$ cat config.mk
export PLATFORM = asap7
export DESIGN_NAME = wb_stage_pipe_flat
export DESIGN_NICKNAME = d
export VERILOG_FILES = /design/src/rtl/wb_stage_pipe_pkg.sv /design/src/rtl/wb_stage_pipe_if.sv /design/src/rtl/wb_stage_pipe_load_fmt.sv /design/src/rtl/wb_stage_pipe.sv /design/src/flat_wrapper.sv
export SDC_FILE = /design/constraint.sdc
export NUM_CORES = 1
export LEC_CHECK = 0
export BUFFER_PORTS_ARGS = -buffer_cell BUFx2_ASAP7_75t_R
export CAP_MARGIN = 20
export CORE_UTILIZATION = 47
export CORNER = TC
export CTS_BUF_LIST = BUFx2_ASAP7_75t_R BUFx4_ASAP7_75t_R BUFx8_ASAP7_75t_R
export DETAILED_ROUTE_END_ITERATION = 7
export GPL_TIMING_DRIVEN = 0
export HOLD_SLACK_MARGIN = 12.0
export PLACE_DENSITY = 0.8
export SYNTH_ARGS = -nofsm -noshare
export SYNTH_HDL_FRONTEND = slang
export SYNTH_HIERARCHICAL = 1
export SYNTH_MINIMUM_KEEP_SIZE = 0
export SYNTH_SLANG_ARGS = --single-unit
$ cat constraint.sdc
# times in ps, capacitances in fF
create_clock -name clk -period 410 [get_ports clk]
set_input_delay 82 -clock clk [delete_from_list [all_inputs] [get_ports clk]]
set_output_delay 82 -clock clk [all_outputs]
set_load 5 [all_outputs]
$ cat src/rtl/wb_stage_pipe_pkg.sv
// wb_stage_pipe_pkg: opcode, writeback-source and load-size constants for the writeback stage
package wb_pkg;
  localparam logic [6:0] OP_JAL   = 7'b1101111;
  localparam logic [6:0] OP_JALR  = 7'b1100111;
  localparam logic [6:0] OP_LUI   = 7'b0110111;
  localparam logic [6:0] OP_AUIPC = 7'b0010111;
  typedef enum logic [1:0] {WB_ALU = 2'b00, WB_MEM = 2'b01, WB_UJ = 2'b10} memtoreg_e;
  localparam logic [2:0] F3_LB  = 3'b000;
  localparam logic [2:0] F3_LH  = 3'b001;
  localparam logic [2:0] F3_LW  = 3'b010;
  localparam logic [2:0] F3_LBU = 3'b100;
  localparam logic [2:0] F3_LHU = 3'b101;
endpackage

$ cat src/rtl/wb_stage_pipe_if.sv
// wb_stage_pipe_if: MEM-stage inputs and writeback/forwarding outputs of the writeback stage
interface wb_stage_pipe_if #(parameter int N = 32, parameter int RA_W = 5);
  logic            in_valid;
  logic            stall;
  logic            flush;
  logic [N-1:0]    alu_out;
  logic [N-1:0]    mem_out;
  logic [N-1:0]    return_addr;
  logic [N-1:0]    imm_out;
  logic [N-1:0]    pc_signed_offset;
  logic [1:0]      memtoreg;
  logic [6:0]      opcode_in;
  logic [2:0]      funct3_in;
  logic [1:0]      addr_lo;
  logic [RA_W-1:0] rd_in;
  logic            regwrite_in;
  logic            wb_valid;
  logic            wb_we;
  logic [RA_W-1:0] wb_rd;
  logic [N-1:0]    wb_data;
  logic            fwd_valid;
  logic [63:0]     instret;
  modport master (
    output in_valid, stall, flush, alu_out, mem_out, return_addr, imm_out, pc_signed_offset,
           memtoreg, opcode_in, funct3_in, addr_lo, rd_in, regwrite_in,
    input  wb_valid, wb_we, wb_rd, wb_data, fwd_valid, instret
  );
  modport slave (
    input  in_valid, stall, flush, alu_out, mem_out, return_addr, imm_out, pc_signed_offset,
           memtoreg, opcode_in, funct3_in, addr_lo, rd_in, regwrite_in,
    output wb_valid, wb_we, wb_rd, wb_data, fwd_valid, instret
  );
endinterface

$ cat src/rtl/wb_stage_pipe_load_fmt.sv
// load_fmt: byte/half-word select and sign/zero extension of a raw memory read word
module load_fmt
  import wb_pkg::*;
#(
  parameter int N = 32
) (
  input  logic [N-1:0] mem_out,
  input  logic [2:0]   funct3,
  input  logic [1:0]   addr_lo,
  output logic [N-1:0] data
);
  if (N == 32) begin : g_fmt
    logic [7:0]  b;
    logic [15:0] h;
    assign b = mem_out[8*addr_lo +: 8];
    assign h = mem_out[16*addr_lo[1] +: 16];
    // sub-word loads are extended to the full word; unknown sizes fall back to the whole word
    always_comb
      data = funct3 == F3_LW  ? mem_out :
             funct3 == F3_LB  ? {{24{b[7]}}, b} :
             funct3 == F3_LBU ? {24'd0, b} :
             funct3 == F3_LH  ? {{16{h[15]}}, h} :
             funct3 == F3_LHU ? {16'd0, h} : mem_out;
  end else begin : g_pass
    assign data = mem_out;
  end
endmodule

$ cat src/rtl/wb_stage_pipe.sv
// wb_stage_pipe: registered writeback stage with source select, load formatting and forwarding; WB_INSTRET_EN adds a retired-instruction counter
module wb_stage_pipe
  import wb_pkg::*;
#(
  parameter int N    = 32,
  parameter int RA_W = 5
) (
  input  logic clk,
  input  logic rst,
  wb_stage_pipe_if.slave bus
);
  logic [N-1:0]    ld_data, uj_data, src_data;
  logic            capture;
  logic            valid_d, valid_q, we_d, we_q;
  logic [RA_W-1:0] rd_d, rd_q;
  logic [N-1:0]    data_d, data_q;
  load_fmt #(.N(N)) u_load_fmt (
    .mem_out (bus.mem_out),
    .funct3  (bus.funct3_in),
    .addr_lo (bus.addr_lo),
    .data    (ld_data)
  );
  assign capture = !bus.flush && !bus.stall;
  // writeback source: U/J value by opcode, formatted load, or ALU (also for the reserved code)
  always_comb begin
    uj_data  = (bus.opcode_in == OP_JAL || bus.opcode_in == OP_JALR) ? bus.return_addr :
               bus.opcode_in == OP_LUI   ? bus.imm_out :
               bus.opcode_in == OP_AUIPC ? bus.pc_signed_offset : bus.alu_out;
    src_data = bus.memtoreg == WB_MEM ? ld_data :
               bus.memtoreg == WB_UJ  ? uj_data : bus.alu_out;
  end
  // flush kills the entry but keeps rd/data; stall freezes everything; otherwise capture
  always_comb begin
    valid_d = bus.flush ? 1'b0 : bus.stall ? valid_q : bus.in_valid;
    we_d    = bus.flush ? 1'b0 : bus.stall ? we_q :
              bus.in_valid && bus.regwrite_in && bus.rd_in != '0;
    rd_d    = capture ? bus.rd_in : rd_q;
    data_d  = capture ? src_data : data_q;
  end
  // writeback register
  always_ff @(posedge clk) begin
    if (rst) begin
      valid_q <= 1'b0;
      we_q    <= 1'b0;
      rd_q    <= '0;
      data_q  <= '0;
    end else begin
      valid_q <= valid_d;
      we_q    <= we_d;
      rd_q    <= rd_d;
      data_q  <= data_d;
    end
  end
  assign bus.wb_valid  = valid_q;
  assign bus.wb_we     = we_q;
  assign bus.wb_rd     = rd_q;
  assign bus.wb_data   = data_q;
  assign bus.fwd_valid = valid_q & we_q;
`ifdef WB_INSTRET_EN
  logic [63:0] instret_q;
  // counts valid instructions on capture edges, wrapping naturally at 2^64
  always_ff @(posedge clk) begin
    if (rst) instret_q <= '0;
    else if (capture && bus.in_valid) instret_q <= instret_q + 64'd1;
  end
  assign bus.instret = instret_q;
`else
  assign bus.instret = '0;
`endif
endmodule

$ cat src/flat_wrapper.sv
// flat-port wrapper written by rule: the top's interface ports become plain ports
module wb_stage_pipe_flat import wb_pkg::*;
#(
  parameter int N    = 32,
  parameter int RA_W = 5
)
  (clk, rst, bus_in_valid, bus_stall, bus_flush, bus_alu_out, bus_mem_out, bus_return_addr, bus_imm_out, bus_pc_signed_offset, bus_memtoreg, bus_opcode_in, bus_funct3_in, bus_addr_lo, bus_rd_in, bus_regwrite_in, bus_wb_valid, bus_wb_we, bus_wb_rd, bus_wb_data, bus_fwd_valid, bus_instret);
  wb_stage_pipe_if #(.N(N), .RA_W(RA_W)) bus_i ();
  input  logic clk;
  input  logic rst;
  input wire logic [$bits(bus_i.in_valid)-1:0] bus_in_valid;
  input wire logic [$bits(bus_i.stall)-1:0] bus_stall;
  input wire logic [$bits(bus_i.flush)-1:0] bus_flush;
  input wire logic [$bits(bus_i.alu_out)-1:0] bus_alu_out;
  input wire logic [$bits(bus_i.mem_out)-1:0] bus_mem_out;
  input wire logic [$bits(bus_i.return_addr)-1:0] bus_return_addr;
  input wire logic [$bits(bus_i.imm_out)-1:0] bus_imm_out;
  input wire logic [$bits(bus_i.pc_signed_offset)-1:0] bus_pc_signed_offset;
  input wire logic [$bits(bus_i.memtoreg)-1:0] bus_memtoreg;
  input wire logic [$bits(bus_i.opcode_in)-1:0] bus_opcode_in;
  input wire logic [$bits(bus_i.funct3_in)-1:0] bus_funct3_in;
  input wire logic [$bits(bus_i.addr_lo)-1:0] bus_addr_lo;
  input wire logic [$bits(bus_i.rd_in)-1:0] bus_rd_in;
  input wire logic [$bits(bus_i.regwrite_in)-1:0] bus_regwrite_in;
  output wire logic [$bits(bus_i.wb_valid)-1:0] bus_wb_valid;
  output wire logic [$bits(bus_i.wb_we)-1:0] bus_wb_we;
  output wire logic [$bits(bus_i.wb_rd)-1:0] bus_wb_rd;
  output wire logic [$bits(bus_i.wb_data)-1:0] bus_wb_data;
  output wire logic [$bits(bus_i.fwd_valid)-1:0] bus_fwd_valid;
  output wire logic [$bits(bus_i.instret)-1:0] bus_instret;
  assign bus_i.in_valid = bus_in_valid;
  assign bus_i.stall = bus_stall;
  assign bus_i.flush = bus_flush;
  assign bus_i.alu_out = bus_alu_out;
  assign bus_i.mem_out = bus_mem_out;
  assign bus_i.return_addr = bus_return_addr;
  assign bus_i.imm_out = bus_imm_out;
  assign bus_i.pc_signed_offset = bus_pc_signed_offset;
  assign bus_i.memtoreg = bus_memtoreg;
  assign bus_i.opcode_in = bus_opcode_in;
  assign bus_i.funct3_in = bus_funct3_in;
  assign bus_i.addr_lo = bus_addr_lo;
  assign bus_i.rd_in = bus_rd_in;
  assign bus_i.regwrite_in = bus_regwrite_in;
  assign bus_wb_valid = bus_i.wb_valid;
  assign bus_wb_we = bus_i.wb_we;
  assign bus_wb_rd = bus_i.wb_rd;
  assign bus_wb_data = bus_i.wb_data;
  assign bus_fwd_valid = bus_i.fwd_valid;
  assign bus_instret = bus_i.instret;
  wb_stage_pipe #(.N(N), .RA_W(RA_W)) u_core (.clk(clk), .rst(rst), .bus(bus_i));
endmodule
# After elaboration in Yosys (flattened, before gate mapping)
# Cells that the tools add are included.
[classes]
eq_ne = 10
shift = 2
mux = 10
n_bitwise = 1
n_reduce_logical = 9
[ops]
columns = ["operator", "count"]
rows = [
  ["32-bit two-way mux", 10],
  ["32-bit by 6-bit variable part select with 16-bit output", 1],
  ["32-bit by 6-bit variable part select with 8-bit output", 1],
  ["7-bit == test (second input constant)", 2],
  ["7-bit by 5-bit == test with 1-bit output (second input constant)", 1],
  ["7-bit by 6-bit == test with 1-bit output (second input constant)", 1],
  ["3-bit == test (second input constant)", 2],
  ["5-bit nonzero test", 1],
  ["3-bit by 1-bit == test with 1-bit output (second input constant)", 1],
  ["3-bit by 2-bit == test with 1-bit output (second input constant)", 1],
  ["1-bit logical AND", 3],
  ["3-bit zero test", 1],
  ["2-bit by 1-bit == test with 1-bit output (second input constant)", 1],
  ["2-bit == test (second input constant)", 1],
  ["1-bit zero test", 2],
  ["2-bit OR reduction", 1],
  ["1-bit AND", 1],
  ["1-bit logical OR", 1],
]
[word_totals]
register_bits = 39
in_bits = 185
out_inout_bits = 104
wordCells = 36

# Depth between registers and ports, before layout
[logic_depth]
depth_word = 7
depth_mapped = 9
ltp_nobuf = 7

# Cells and area by module
# Netlist, hierarchy kept.
[modules_own_cells]
columns = ["mod", "n_inst", "cells_per_inst", "area_each_um2", "seq_area_each_um2"]
rows = [
  ["wb_stage_pipe", 1, 584, 64.546, 11.372],
  ["load_fmt", 1, 131, 13.297, 0.000],
]

# Least setup slack after synthesis
# Ideal clock, no wire load.
[synth_timing]
path_type = "input-to-reg"
startpoint = "input bus_funct3_in[1]"
endpoint = "register u_core.data_q[21], in the netlist u_core/bus.wb_data[21]"
setup_ps = 17.4
arrival_time_ps = 279.9
required_time_ps = 392.6
setup_slack_ps = 112.7
path_stages = 9
n_path_buf = 2
cell_sequence = "BUFx3 INVx2 AND2x2 AND3x2 BUFx3 AO221x1 OR3x1 OA211x2 OA21x2"
[synth_between]
elab_chain_cells = 7
elab_cells_between_ends = 11
cone_classes = "4 x eq/ne; 6 x mux; 1 x reduce/logical"
[synth_lines]
columns = ["element", "line", "text"]
rows = [
  ["start, declared", "flat_wrapper.sv:21", "input wire logic [$bits(bus_i.funct3_in)-1:0] bus_funct3_in;"],
  ["3-bit == test", "wb_stage_pipe_load_fmt.sv:23", "funct3 == F3_LHU ? {16'd0, h} : mem_out;"],
  ["32-bit two-way mux", "wb_stage_pipe_load_fmt.sv:23", ""],
  ["32-bit two-way mux", "wb_stage_pipe_load_fmt.sv:22", "funct3 == F3_LH ? {{16{h[15]}}, h} :"],
  ["32-bit two-way mux", "wb_stage_pipe_load_fmt.sv:21", "funct3 == F3_LBU ? {24'd0, b} :"],
  ["32-bit two-way mux", "wb_stage_pipe_load_fmt.sv:20", "funct3 == F3_LB ? {{24{b[7]}}, b} :"],
  ["32-bit two-way mux *", "wb_stage_pipe_load_fmt.sv:19", "data = funct3 == F3_LW ? mem_out :"],
  ["net u_core.ld_data[21]", "wb_stage_pipe.sv:12", "logic [N-1:0] ld_data, uj_data, src_data;"],
  ["32-bit two-way mux *", "wb_stage_pipe.sv:29", "src_data = bus.memtoreg == WB_MEM ? ld_data :"],
  ["end signal, assigned", "wb_stage_pipe.sv:51", "data_q <= data_d;"],
  ["end, declared", "wb_stage_pipe.sv:16", "logic [N-1:0] data_d, data_q;"],
]
# The timed path passes the listed nets; every way through them passes the cells marked *.
# A chain may end at the register's enable or synchronous reset.

# Worst setup path after layout
[layout_timing]
startpoint = "input bus_addr_lo[1]"
endpoint = "register u_core.data_q[11], in the netlist u_core/bus.wb_data[11]"
[layout_between]
elab_chain_cells = 7
elab_cells_between_ends = 8
cone_classes = "2 x shift; 6 x mux"
[layout_lines]
columns = ["element", "line", "text"]
rows = [
  ["start, declared", "flat_wrapper.sv:22", "input wire logic [$bits(bus_i.addr_lo)-1:0] bus_addr_lo;"],
  ["32-bit by 6-bit variable part select with 16-bit output", "wb_stage_pipe_load_fmt.sv:16", "assign h = mem_out[16*addr_lo[1] +: 16];"],
  ["32-bit two-way mux", "wb_stage_pipe_load_fmt.sv:23", ""],
  ["32-bit two-way mux", "wb_stage_pipe_load_fmt.sv:22", ""],
  ["32-bit two-way mux", "wb_stage_pipe_load_fmt.sv:21", ""],
  ["32-bit two-way mux *", "wb_stage_pipe_load_fmt.sv:20", ""],
  ["32-bit two-way mux *", "wb_stage_pipe_load_fmt.sv:19", ""],
  ["net u_core.ld_data[11]", "wb_stage_pipe.sv:12", ""],
  ["32-bit two-way mux *", "wb_stage_pipe.sv:29", ""],
]
# Marked as above.

==> results.tsv <==
stage	metric	value	unit
job	max_cap viols	0	
synthesis	Avg Cell Area, Syn	0.109	um^2
route	# DRC	0	
die	die width	14.9	um
synthesis	most frequent cell after synthesis	BUFx2	
synthesis	yosys warns	34	
clock_network	Post-CTS Setup Bufs	0	
worst_setup_path	startpoint types	input port	
run_status	status	finished, final reports clean	
clock_network	maximum clock path buffer count	2	
synthesis	area leader, netlist	DFFHQNx1	
synthesis	Commonest cells post-synth	109 x BUFx2, 105 x OA21x2, 82 x AO21x1	
synthesis	Synth top area share	14.6	%
sta	Clock Skew	0	ps
sta	Fmax	3620	MHz
synthesis	Yosys reg bits	39	
worst_setup_path	worst endpoint required time	466	ps
cells_and_area	area grow syn2layout	28.5	%
sta	tightest hold margin	50.3	ps
worst_setup_path	CP Class	input port to flop	
place	area of placed instances	99.3	um^2
sta	Rel. slew slack	77.6	%
synthesis	Cells after Synth	715	
sta	Final Hold Vio Count	0	
clock_network	cts hold-fix bufs	0	
worst_setup_path	Worst Path Arrival	332	ps
route	Vias	7659	
worst_setup_path	reg2reg path depth	3	
worst_setup_path	Worst Path Max Fanout	10	
die	Die Area	221	um^2
cells_and_area	antenna cell count	0	
clock_network	post-cts sizing count	0	
route	initial drt markers	283	
worst_setup_path	r2r startpoint	u_core/bus.wb_data[16]	
global_routing	all-layer global routing usage	12.6	%
place	detailed placement HPWL	1980	um
clock_network	CTS tree	built	
die	Die Ht	14.9	um
sta	max-slew violation count	0	
die	Top Ports	289	
worst_hold_path	hold depth	3	
route	Post-Route WL	2370	um
sta	final setup vio count	0	
sta	worst-margin pin slew	71.7	ps
clock_network	CTS Root Cell	BUFx4	
clock_network	Clk Latency, worst-skew pair	58	ps
die	Initial Util	47.9	%
synthesis	Post-synth top flop	DFFHQNx1	
place	placed cell count	1091	
synthesis	top cells by area, synth	DFFHQNx1 15%, OA21x2 14%, OA211x2 12%	
cells_and_area	post-route cell area	100	um^2
global_routing	vias in the first global route	7181	
global_routing	GRT overflow	0	
clock_network	Num CTS Buffers	5	
power_and_ir_drop	peak supply drop	1.55	mV
worst_setup_path	RR Endpoint	u_core/bus.wb_data[16]	
global_routing	largest net degree at the start of global routing	14	
cells_and_area	Final nets	1189	
synthesis	Synth cell types	33	
die	# rows	47	
sta	fin crit period	276	ps
synthesis	asr flop ratio synth	0	%
power_and_ir_drop	P per Cell Area	4090	nW/um^2
place	PortBufs	219	
sta	Final TNS setup	0	ps
cells_and_area	Finished Layout Cells	1099	
worst_hold_path	Hold Crit Class	input port to flop	
global_routing	first-pass GRT wire length	3600	um
route	Routed WL per cell	2.16	um
worst_setup_path	reg2reg setup slack	281	ps
clock_network	clock slew at reported path FFs	27	ps
worst_setup_path	Critical Path End Type	flop	
worst_hold_path	Hold Startpoint	rst	
die	total core area	162	um^2
synthesis	post-synthesis sequential area ratio	14.6	%
clock_network	H-tree lvl count	2	
cells_and_area	share of post-route cells with drive strength above 1	66.3	%
power_and_ir_drop	static leakage	0.0923	uW
route	ANT nets after route	0	
sta	RSZ-0062 raised after global routing	no	
synthesis	Netlist Area Pre-Place	77.8	um^2
place	placer congestion estimate	0.580	
sta	period utilization	67.3	%
worst_hold_path	Worst Hold End	u_core/bus.wb_we	
route	DR pass1 iterations	4	
clock_network	CTS Sinks	39	
route	drt via density	6.97	
[kinds of logic (layout without fill, tap and decap cells)]
family / Yosys count / after routing / share of synthesized area [%]
and+or+nand+nor: 150 / 150 / 17.3
AOI/OAI and AO/OA: 333 / 333 / 50.9
DFF: 39 / 39 / 14.6
buffers and inverters: 192 / 419 / 17.2
other: 1 / 64 / 0.0562
[worst max path at each step]
stage,start,endpoint,slack [ps],cells past startpoint
CTS,bus_addr_lo[1],u_core/bus.wb_data[20],137,9
detailed placement,bus_addr_lo[1],u_core/bus.wb_data[20],73,9
floorplan,bus_funct3_in[1],u_core/bus.wb_data[21],113,9
global placement,bus_addr_lo[1],u_core/bus.wb_data[20],74,9
global route,bus_addr_lo[1],u_core/bus.wb_data[20],132,9
finish,bus_addr_lo[1],u_core/bus.wb_data[11],134,9
[cell type report]
class | count | area [um^2]
plain buffers | 132 | 10.7
tie cells | 64 | 2.80
well taps | 94 | 2.74
fillers | 958 | 62.4
multi-input cells | 483 | 53.1
clock buffers | 5 | 0.510
repair buffers | 219 | 16.0
inverters | 60 | 2.71
flip-flops and latches | 39 | 11.4
clock inverters | 3 | 0.233
[critical path: stages]
cell and delay, ps:
BUFx2 22, BUFx3 31, BUFx2 35, AND4x1 22, AO21x1 22, OA21x2 24, OR3x1 34, OA211x2 39
OA21x2 18
[power breakdown]
group	internal (uW)	leakage, uW	switching [uW]
Clock	25.3	0.000853	43.4
Sequential	120	0.00869	1.63
Combinational	110	0.0828	108
[sequential cells by signal, summed over array words and instances (netlist names)]
signal	cells
u_core/bus.wb_we	1
u_core/bus.wb_valid	1
u_core/bus.wb_data	32
u_core/bus.wb_rd	5
[stage by stage]
step	utilization, %	worst slack (ps)	power (uW)
final	61.6	134	409
after global routing	61.6	132	422
after CTS	61.6	137	408
after detailed placement	61.1	72.8	343
after global placement	61.1	73.5	342
after floorplan	-	113	289
[placed cells by master, fill, tap and decap left out]
master    netlist  layout
BUFx4           0       5
AND3x1          2       2
BUFx2         109     328
TIELOx1         1      64
AO31x2         32      32
INVx1          56      56
AO21x1         82      82
OR5x1           1       1
OAI21x1         4       4
OR3x1          38      38
AND4x2          1       1
OA211x2        78      78
OA21x2        105     105
BUFx6f         11      11
BUFx4f          2       2
AO22x1          3       3
AND4x1         10      10
NOR2x1          6       6
OR4x2           1       1
OR2x2           2       2
BUFx3          10      10
AO211x2         1       1
AND2x2         75      75
AO22x2          1       1
AND3x2          1       1
NAND2x1        11      11
INVx5           0       1
AO221x1        20      20
AOI21x1         1       1
DFFHQNx1       39      39
NAND3x1         1       1
INVx2           2       3
OA22x2          6       6
INVx3           2       3
OR4x1           1       1
[per-layer routing]
metal,up-vias,GRT usage (%),wire length (um)
M1,3030,-,-
M2,3769,29.0,856
M3,680,22.5,995
M4,180,4.05,328
M5,0,6.31,193
M6,0,0,0
M7,-,0,0
(Power assumes the default switching activity.)
